**config.mk**
```make
export PLATFORM = ihp-sg13g2
export DESIGN_NAME = instr_fetch_queue
export DESIGN_NICKNAME = d
export VERILOG_FILES = /design/src/rtl/instr_fetch_queue.sv
export SDC_FILE = /design/constraint.sdc
export NUM_CORES = 1
export LEC_CHECK = 0
export BUFFER_PORTS_ARGS = -buffer_cell sg13g2_buf_1
export CORE_MARGIN = 20
export CORE_UTILIZATION = 52
export DETAILED_ROUTE_END_ITERATION = 16
export PLACE_DENSITY_LB_ADDON = 0.05
export SLEW_MARGIN = 20
export SYNTH_ARGS = -nofsm -noshare
export SYNTH_HDL_FRONTEND = slang
export SYNTH_SLANG_ARGS = --single-unit
export TNS_END_PERCENT = 50
```
**constraint.sdc**
```tcl
create_clock -name clk_i -period 1.53 [get_ports clk_i]
set_input_delay 0.2295 -clock clk_i [delete_from_list [all_inputs] [get_ports clk_i]]
set_output_delay 0.2295 -clock clk_i [all_outputs]
set_load 0.05 [all_outputs]
```
**src/rtl/instr_fetch_queue.sv**
```systemverilog
// Instruction fetch queue: a sequential PC generator that feeds a circular buffer
// of {pc, instr} entries. Decode pops the head entry, and a redirect flushes the buffer.
module instr_fetch_queue #(
    parameter int          DEPTH        = 4,
    parameter logic [31:0] RESET_PC     = 32'h0000_0000,
    parameter logic [31:0] INSTR_LENGTH = 32'd4
) (
    input  logic                       clk_i,
    input  logic                       rst_i,
    input  logic                       start_i,
    output logic [31:0]                imem_addr_o,
    input  logic [31:0]                imem_instr_i,
    input  logic                       redirect_i,
    input  logic [31:0]                redirect_pc_i,
    output logic [31:0]                instr_o,
    output logic [31:0]                pc_o,
    output logic                       valid_o,
    input  logic                       ready_i,
    output logic [$clog2(DEPTH):0]     count_o
);
    localparam int AW = $clog2(DEPTH);
    localparam int CW = AW + 1;
    localparam logic [CW-1:0] FULL = CW'(DEPTH);
    localparam logic [31:0]   NOP  = 32'h0000_0013;

    typedef struct packed {
        logic [31:0] pc;
        logic [31:0] instr;
    } entry_t;

    entry_t        mem [DEPTH];
    logic [AW-1:0] rd_ptr, wr_ptr;
    logic [CW-1:0] count;
    logic [31:0]   fetch_pc;
    logic          empty, full, pop, push;

    assign empty   = (count == '0);
    assign full    = (count == FULL);
    assign valid_o = ~empty & ~redirect_i;
    assign pop     = valid_o & ready_i;
    // A full queue still accepts a fetch when the head leaves in the same cycle.
    assign push    = start_i & ~redirect_i & (~full | pop);

    assign imem_addr_o = fetch_pc;
    assign count_o     = count;
    assign instr_o     = empty ? NOP   : mem[rd_ptr].instr;
    assign pc_o        = empty ? '0    : mem[rd_ptr].pc;

    // Storage is not reset; the outputs are gated by the occupancy count.
    always_ff @(posedge clk_i) begin
        if (push && !rst_i)
            mem[wr_ptr] <= '{pc: fetch_pc, instr: imem_instr_i};
    end

    always_ff @(posedge clk_i) begin
        if (rst_i) begin
            rd_ptr   <= '0;
            wr_ptr   <= '0;
            count    <= '0;
            fetch_pc <= RESET_PC;
        end else if (redirect_i) begin
            rd_ptr   <= '0;
            wr_ptr   <= '0;
            count    <= '0;
            fetch_pc <= {redirect_pc_i[31:2], 2'b00};
        end else begin
            if (push) begin
                wr_ptr   <= wr_ptr + 1'b1;
                fetch_pc <= fetch_pc + INSTR_LENGTH;
            end
            if (pop)
                rd_ptr <= rd_ptr + 1'b1;
            case ({push, pop})
                2'b10:   count <= count + 1'b1;
                2'b01:   count <= count - 1'b1;
                default: count <= count;
            endcase
        end
    end
endmodule

```
==> results of run 1 <==
final cells by class:
type | count | area (um2)
clock buffer | 49 | 2030
clock inverter | 1 | 5.44
fill | 1977 | 14300
inverter | 7 | 38.1
multi-input combinational | 577 | 9480
sequential | 287 | 14100
tie | 291 | 2110
timing repair buffer | 300 | 3710
sequential cells by signal, indices dropped and copies added (netlist names), named ones only:
register and flops:
wr_ptr 2, rd_ptr 2, mem 248, imem_addr_o 30, count_o 3
cells in the final DEF, fill, tap and decap left out, drive strengths merged:
master	instances
nor2	23
dfrbpq	287
and2	6
or4	1
xor2	10
a21o	4
mux2	240
buf	349
tielo	4
nor3	10
xnor2	17
a21oi	30
and4	6
a221oi	2
or3	1
nand3	10
nand3b	2
nand2b	2
nor2b	66
nand2	34
a22oi	2
or2	5
mux4	62
nor4	5
and3	4
nand4	6
o21ai	29
tiehi	287
inv	8
power groups by stage:
stage / clock network (mW) / registers, mW / logic (mW)
CTS: 6.45 / 11.4 / 1.70
detailed placement: 0 / 11.5 / 1.68
global route: 6.71 / 11.4 / 1.84
finish: 6.40 / 11.4 / 1.71
global placement: 0 / 11.5 / 1.66
floorplan: 0 / 11.5 / 1.18
layer usage:
metal	global-route usage, %	vias up	part of all wire, %
Metal1	-	4563	-
Metal2	20.9	3664	54
Metal3	14.4	32	45
Metal4	0	0	0.34
Metal5	0	-	0
kinds of logic (layout without fill, tap and decap cells):
group	after synthesis	after routing	synth area share (%)
AND/OR/NAND/NOR	181	181	6.71
multiplexers	302	302	27.5
buffers and inverters	109	357	3.82
other	2	291	0.0595
AO/OA/AOI/OAI	67	67	2.63
flip-flops	287	287	57.6
XOR/XNOR	27	27	1.61
how the worst max path moves through the flow:
stage / from / to / slack [ns] / cells after the start
5_1_grt: count_o[2]$_SDFFE_PP0P_ / instr_o[4] / -0.03 / 5
3_5_place_dp: rst_i / mem[0][40]$_DFFE_PP_ / -0.04 / 8
6_report: register / instr_o[0] / 0.07 / 5
4_1_cts: register / instr_o[14] / 0.001 / 6
3_3_place_gp: rst_i / mem[0][43]$_DFFE_PP_ / -0.05 / 8
2_1_floorplan: imem_addr_o[9]$_SDFFE_PP0P_ / imem_addr_o[31]$_SDFFE_PP0P_ / -0.004 / 8
worst min-delay path, delay by kind of cell:
kind / cells / cell delay [ns]
compound gates: 1 / 0.05
simple gates: 1 / 0.04
buf+inv: 1 / 0.05
per-stage QoR:
step	instances	setup TNS, ns
4_1_cts	1512	0
3_3_place_gp	1461	-1.95
2_1_floorplan	1264	-0.00417
3_5_place_dp	1461	-0.874
6_report	1512	0
5_1_grt	1512	-0.175
what timing repair did:
action | CTS | global route
setup buffers | 1 | 1
pin swaps | 0 | 5
gates resized for setup | 25 | 30
setup endpoints to repair | 62 | 147
==> reports/qor.txt, run 1 <==
Largest cells by area after synthesis: dfrbpq_1 58%, mux2_1 18%, mux4_1 9.7%
Metal2 wire length: 23.5 mm
CP most frequent cell: buf_4
Core Util, Final: 68.8%
Post-synthesis sequential area ratio: 57.6%
Buffers on Ports: 162
Core area: 0.0457 mm2
Clock Latency Late Sink: 0.31 ns
Global-route wire length before repair: 66.5 mm
Final Critical Period: 1.46 ns
H-tree Lvls: 3
Die Footprint: 0.0658 mm2
Vias in the first global route: 9,335
# DRC: 0
Sw frac: 16.2%
Slew HR: 89.2%
Via density: 5.46
Pre-antenna DRT Iters: 4
Tapcell Cnt: 0
Logic pwr share: 8.8%
RSZ-0062 raised after global routing: yes
Critical path arrival: 1.23 ns
Worst slew pin tran: 0.271 ns
#FFs+latches synth: 287
Fin area: 0.0315 mm2
Pins over their fanout limit: 0
Pwr dens: 620 mW/mm2
Seq pwr share: 58.4%
Layout cell share with drive strength beyond 1: 14.7%
Num CTS Buffers: 45
CP Cell Sequence: buf_4, buf_4, mux4_1, or2_1, buf_8
CTS sink cnt: 287
Critical path peak fanout: 8
Min-delay src: redirect_pc_i[11]
Final Hold Fails: 0
GR Util All Layers: 8.64%
Final Hold Slack: 0.101 ns
CTS clk-pin slew, worst paths: 0.03 ns
Yosys warnings: 1
CP delay by family, top: buffers and inverters
Hold buffers post-CTS: 0
Post-Synthesis Cells: 975
Die Y: 257 um
Outcome: finished, final reports clean
Setup ws final: 0.0669 ns
Initial Util: 53.4%
Metal3 wire length: 19.5 mm
Post-synth top flop: dfrbpq_1
Setup WS pre-CTS: -0.0399 ns
Max-slew violations: 0
Largest area contributor in the netlist: dfrbpq_1
Hold depth: 3
Maximum buffer depth of the clock tree: 3
Io pins: 169
Synth unique cells: 35
Wirelength per Cell: 28.6 um
Cell area after placement: 0.0292 mm2
Reg2Reg Capture Point: imem_addr_o[31]$_SDFFE_PP0P_
Synth top area share: 57.6%
FF-to-FF path depth: 7
Critical path's slowest cell: mux4_1
Switching power: 3.15 mW
R2R Setup Slk: 0.08 ns
VDD IR max: 0.0135 V
Final critical-path share of the clock period: 95.6%
First DRT Iteration DRCs: 290
# nets final: 1,578
Metal4 WL: 145 um
Buffers and inverters on the worst path: 3
Final Setup Violations: 0
R2r startpoint: imem_addr_o[5]$_SDFFE_PP0P_
GRT overflow: 0
P_int: 16.3 mW
DRT antenna net count: 0
Highest clock rate: 683 MHz
Site Rows: 56
Clk_skew: 0.00815 ns
Antenna violations before repair: 0
Final Power: 19.5 mW
ANT cells: 0
Largest net degree at the start of global routing: 9
Chip width: 257 um
WL final: 43.2 mm
Critical Path Source Type: register
CTS Root Cell: buf_8
Post-synth top cells: 287 x dfrbpq_1, 240 x mux2_1, 66 x nor2b_1, 62 x mux4_1, 58 x buf_1
Via count: 8,259
Hold crit path type: in2reg
Clock power share: 32.8%
Placed wire-length estimate: 33.5 mm
Cell Area, Synth: 0.0244 mm2
Worst setup EP type: output port
Hold path endpoint: imem_addr_o[11]$_SDFFE_PP0P_
Syn-to-layout area delta: 28.9%
Req. time, crit path: 1.30 ns
Count leader, synth: dfrbpq_1
Gpl congestion: 0.544
CTS tree: built
Critical path type: reg2out
Synth Area per Inst: 25.0 um2
Max cap viols: 0
Leakage: 1150 nW
Critical Path Max Stage Delay: 0.24 ns
Note: power is estimated with default switching activity, not from simulation.
==> inputs of run 2 (changes only) <==
ABC_AREA = 1   (was not set)
CORE_UTILIZATION = 53   (was 52)
SETUP_SLACK_MARGIN = 0.15   (was not set)
==> run 2 against run 1 <==
  * The run now ends with negative setup slack unresolved
  * Via count is 56% higher
  * Die area increased by 0.30%
  * Clock skew shrank 0.0014 ns
  * Sequential power about the same
  * Combinational power about the same
  * Sequential share of layout area down 6.3 points
  * Flip-flop and latch count unchanged
  * Synthesized area rose by 2.3%
  * Largest cell class unchanged
  * Highest routed layer unchanged
==> reports/qor.txt, run 2 <==
Antenna violations before repair: 0
Gpl congestion: 0.547
Tapcell Cnt: 0
Pwr dens: 532 mW/mm2
CTS clk-pin slew, worst paths: 0.03 ns
Main combinational cell family by area after synthesis: compound AO/OA/AOI/OAI gates
Hold buffers post-CTS: 0
Placed wire-length estimate: 38.9 mm
DRT antenna net count: 0
Area of the multi-input gates: 0.00984 mm2
Highest clock rate: 469 MHz
Syn-to-layout area delta: 46.4%
Die Y: 257 um
First DRT Iteration DRCs: 655
Die Footprint: 0.0660 mm2
Most frequent cells in the layout: 331 x o21ai_1, 287 x tiehi, 280 x nand2_1
Clock Latency Late Sink: 0.30 ns
Req. time, crit path: 1.72 ns
Worst slew pin tran: 0.231 ns
Post-synthesis sequential area ratio: 56.3%
Final critical-path share of the clock period: 139%
Setup ws final: -0.602 ns
Metal3 wire length: 24.1 mm
Synth unique cells: 23
CP most frequent cell: nor3_2
Global-route wire length before repair: 83.2 mm
Top reg by flops: mem
Hold crit path type: in2reg
Setup TNS Final: -6.31 ns
Largest net degree at the start of global routing: 9
Fin area: 0.0365 mm2
Flip-flop and latch area: 0.0141 mm2
WL final: 55.9 mm
Cell area after placement: 0.0306 mm2
Critical path's slowest cell: dfrbpq_2
Num CTS Buffers: 45
Metal2 wire length: 30.0 mm
Layout cell share with drive strength beyond 1: 19.1%
GR Util All Layers: 10.4%
Slew HR: 90.8%
Synth Area per Inst: 15.4 um2
Setup WS pre-CTS: -0.562 ns
Critical path type: reg2reg
R2R Setup Slk: -0.60 ns
Metal4 WL: 1.70 mm
Final Setup Violations: 19
Most common cell after layout, fill and taps aside: o21ai_1
Wirelength per Cell: 24.4 um
RSZ-0062 raised after global routing: yes
Via density: 5.63
CTS tree: built
CP delay by family, top: simple AND/OR/NAND/NOR gates
XOR/XNOR Fraction of Synth Area: 0.175%
CP Cell Sequence: nand3_1, nor3_2, nand4_1, nor3_2, nand4_1, nor3_2, nand4_1, nor3_2, nand4_1, nor3_2, nand3_1, buf_1, inv_1, nand3_1, nand3_1, nand2_2
VDD IR max: 0.0239 V
Largest cells by area after synthesis: dfrbpq_1 56%, o21ai_1 12%, nand2_1 8.4%
Io pins: 169
Post-Synthesis Cells: 1,617
Chip width: 257 um
Post-synth top flop: dfrbpq_1
Vias in the first global route: 12.8k
Worst setup EP type: register
Critical Path Max Stage Delay: 0.18 ns
Failing checks: negative setup slack
# nets final: 2,353
Outcome: finished, violations left
Pins over their fanout limit: 0
GRT overflow: 0
Max cap viols: 0
Yosys warnings: 1
Initial Util: 54.5%
Critical path peak fanout: 3
CTS sink cnt: 287
CTS Root Cell: buf_8
ANT cells: 0
Max-slew violations: 0
Core area: 0.0458 mm2
Maximum buffer depth of the clock tree: 3
Buffers on Ports: 162
Compound-cell area share of the yosys netlist: 18.8%
Mux cell area share after synthesis: 0%
Simple-gate share of the synthesized area: 17.7%
Clk_skew: 0.00677 ns
Final Critical Period: 2.13 ns
Core Util, Final: 79.7%
Count leader, synth: o21ai_1
Largest area contributor in the netlist: dfrbpq_1
Site Rows: 56
Cell Area, Synth: 0.0250 mm2
Pre-antenna DRT Iters: 5
Buffers and inverters on the worst path: 2
Leakage: 922 nW
#FFs+latches synth: 287
Final Hold Fails: 0
Critical path arrival: 2.32 ns
Synth top area share: 56.3%
Post-synth top cells: 331 x o21ai_1, 290 x nand2_1, 287 x dfrbpq_1, 150 x inv_1, 144 x a21oi_1
Final Power: 19.4 mW
Critical Path Source Type: register
Via count: 12.9k
# DRC: 0
Largest register FFs: 248
H-tree Lvls: 3
Filler cells: 1,762
run 2: final timing paths:
path,start,endpoint,cells after the start
max,imem_addr_o[4]$_SDFFE_PP0P_,imem_addr_o[31]$_SDFFE_PP0P_,16
min,rst_i,imem_addr_o[22]$_SDFFE_PP0P_,2
max reg2reg,imem_addr_o[4]$_SDFFE_PP0P_,imem_addr_o[31]$_SDFFE_PP0P_,16
min reg2reg,mem[1][7]$_DFFE_PP_,mem[1][7]$_DFFE_PP_,2
run 2: kinds of logic after synthesis:
group | after synthesis
AND/OR/NAND/NOR | 544
AO/OA/AOI/OAI | 509
flip-flops | 287
buffers and inverters | 272
XOR/XNOR | 3
other | 2
run 2: area by class of cell:
type / count / share of cell area [%]
clock buffers: 49 / 5.55
clock inverters: 1 / 0.0149
inverters: 150 / 2.29
multi-input cells: 1056 / 26.9
tie cells: 291 / 5.78
repair buffers: 453 / 20.9
flip-flops and latches: 287 / 38.5
run 2: routing by layer:
layer / track usage (%) / part of all wire, %
Metal4: 0.00661 / 3.0
Metal5: 0 / 0
Metal3: 16.8 / 43
Metal2: 25.8 / 54
run 2: per-stage QoR:
| step | cells | hold slack, ns |
|---|---|---|
| after floorplan | 1906 | 0.266 |
| after global placement | 2186 | 0.274 |
| after detailed placement | 2187 | 0.279 |
| after CTS | 2266 | 0.108 |
| after global routing | 2287 | 0.120 |
| final | 2287 | 0.136 |
run 2: repair_timing:
action / in CTS / in global routing
gates resized for setup: 266 / 169
setup buffers: 29 / 21
pin swaps: 78 / 61
endpoints found under the setup margin: 95 / 258
cloned: 0 / 0
run 2: power by group:
part	switching [mW]	internal, mW	total (mW)
Clock	2.20	4.22	6.42
Combinational	1.01	0.708	1.72
Sequential	0.238	11.1	11.3
==> inputs of run 3 (changes only) <==
ABC_AREA = not set   (was 1)
CORE_ASPECT_RATIO = 1.75   (was not set)
CORE_UTILIZATION = 52   (was 53)
==> run 3 against run 2 <==
  * Final cell count is 33% lower
  * Clock-buffer cell count did not move
  * Setup slack better by 0.73 ns
  * The run now ends clean
  * Clock skew barely moved
  * Flip-flop and latch count unchanged
  * Routed wire length is 23% lower
  * Global-route usage down 1.8 points
  * Utilization is 9.5 points lower
  * Design area decreased by 11%
  * Highest routed layer unchanged
  * Die area grew 0.73%
==> reports/qor.txt, run 3 (synthesis results as in run 1) <==
Hold crit path type: in2reg
Core Util, Final: 70.2%
DRT antenna net count: 0
Most common cell after layout, fill and taps aside: tiehi
Pins over their fanout limit: 0
Critical path arrival: 1.17 ns
GRT overflow: 0
GR Util All Layers: 8.63%
ANT cells: 0
Critical Path Max Stage Delay: 0.24 ns
Req. time, crit path: 1.30 ns
Clock Latency Late Sink: 0.26 ns
Wirelength per Cell: 28.1 um
Pre-antenna DRT Iters: 4
Die Footprint: 0.0665 mm2
Vias in the first global route: 9,232
Via count: 8,333
Critical path type: reg2out
# nets final: 1,603
CP delay by family, top: buffers and inverters
Io pins: 169
Slew HR: 87.9%
CTS clk-pin slew, worst paths: 0.03 ns
Max-slew violations: 0
VDD IR max: 0.00604 V
Critical Path Source Type: register
Layout cell share with drive strength beyond 1: 17.8%
Initial Util: 52.7%
CTS tree: built
Buffers and inverters on the worst path: 3
Highest clock rate: 715 MHz
Critical path depth: 5
Worst slew pin tran: 0.304 ns
Worst setup EP type: output port
Metal4 WL: 339 um
CTS sink cnt: 287
Critical path's slowest cell: mux4_1
Leakage: 1140 nW
Num CTS Buffers: 45
Final Hold Fails: 0
Tapcell Cnt: 0
Maximum buffer depth of the clock tree: 3
CP Cell Sequence: buf_8, buf_4, mux4_1, nor2b_1, buf_8
CTS Root Cell: buf_16
Pwr dens: 618 mW/mm2
Most frequent cells in the layout: 287 x tiehi, 270 x dfrbpq_1, 240 x mux2_1
FF-to-FF path depth: 7
Global-route wire length before repair: 66.8 mm
Chip width: 204 um
Placed wire-length estimate: 33.5 mm
Metal3 wire length: 18.4 mm
RSZ-0062 raised after global routing: yes
Buffers on Ports: 162
Gpl congestion: 0.535
Filler cells: 1,977
Largest register FFs: 248
# DRC: 0
Hold depth: 3
Via density: 5.42
Site Rows: 75
Clk_skew: 0.00665 ns
Critical path peak fanout: 6
Die Y: 327 um
CP most frequent cell: buf_8
Final Critical Period: 1.40 ns
Core area: 0.0463 mm2
Final Setup Violations: 0
First DRT Iteration DRCs: 236
Antenna violations before repair: 0
Syn-to-layout area delta: 33.1%
Largest net degree at the start of global routing: 9
Top reg by flops: mem
Outcome: finished, final reports clean
Setup TNS Final: 0 ns
Metal2 wire length: 24.5 mm
H-tree Lvls: 3
Max cap viols: 0
Final critical-path share of the clock period: 91.4%
WL final: 43.2 mm
[run 3: cell count changes in the layout (fill, tap and decap cells not counted), moves of 50 or more]
cell	change
nand3_1	-85
nor2b_2	+50
mux4_1	+62
mux2_1	+240
nand2b_1	-117
inv_1	-137
o21ai_1	-302
a21oi_2	-112
nand2_1	-246
[run 3: power by group]
group / internal [mW] / total (mW) / switching, mW
combinational: 1.07 / 1.81 / 0.737
clock: 4.66 / 6.88 / 2.22
sequential: 11.1 / 11.4 / 0.253
[run 3: layout make-up]
cell class | instances | area, um2 | area share, %
clock inverters | 1 | 5.44 | 0.0168
clock buffers | 49 | 2220 | 6.84
flip-flops and latches | 287 | 14100 | 43.4
tie cells | 291 | 2110 | 6.50
inverters | 7 | 38.1 | 0.117
repair buffers | 325 | 4390 | 13.5
multi-input cells | 577 | 9620 | 29.6
[run 3: final timing paths]
check	from	end	slack (ns)
max reg2reg	imem_addr_o[5]$_SDFFE_PP0P_	imem_addr_o[18]$_SDFFE_PP0P_	0.16
min	redirect_pc_i[15]	imem_addr_o[15]$_SDFFE_PP0P_	0.14
max	register	instr_o[20]	0.13
min reg2reg	mem[3][50]$_DFFE_PP_	mem[3][50]$_DFFE_PP_	0.29
[run 3: metal layers]
metal	share of wire (%)	up-vias	GRT usage, %
Metal4	0.78	0	0
Metal2	57	3653	22.3
Metal3	43	69	13.2
Metal1	-	4611	-
Metal5	0	-	0
[run 3: timing repair]
item                                    CTS  global route
pin swaps                                 3             4
resized for setup                       100            46
hold buffers                              0             0
endpoints found under the setup margin  187           285
setup buffers                             8             8
[run 3: worst register-to-register path, stage by stage (launching register included)]
cell	delay (ns)
dfrbpq_2	0.18
nand4_1	0.16
or4_1	0.28
buf_2	0.14
nor2_2	0.10
and4_1	0.20
xnor2_1	0.10
a21oi_1	0.09
[run 3: stage by stage]
stage	cells	total power [mW]	instance area (um2)	setup slack (ns)	hold WS, ns
detailed placement	1471	13.2	29200	-0.0249	0.278
global placement	1471	13.1	29200	0.000307	0.272
floorplan	1264	12.6	26800	0.0153	0.262
CTS	1529	20.1	32200	0.0674	0.108
finish	1537	20.1	32500	0.132	0.144
global route	1537	20.6	32500	0.0479	0.117
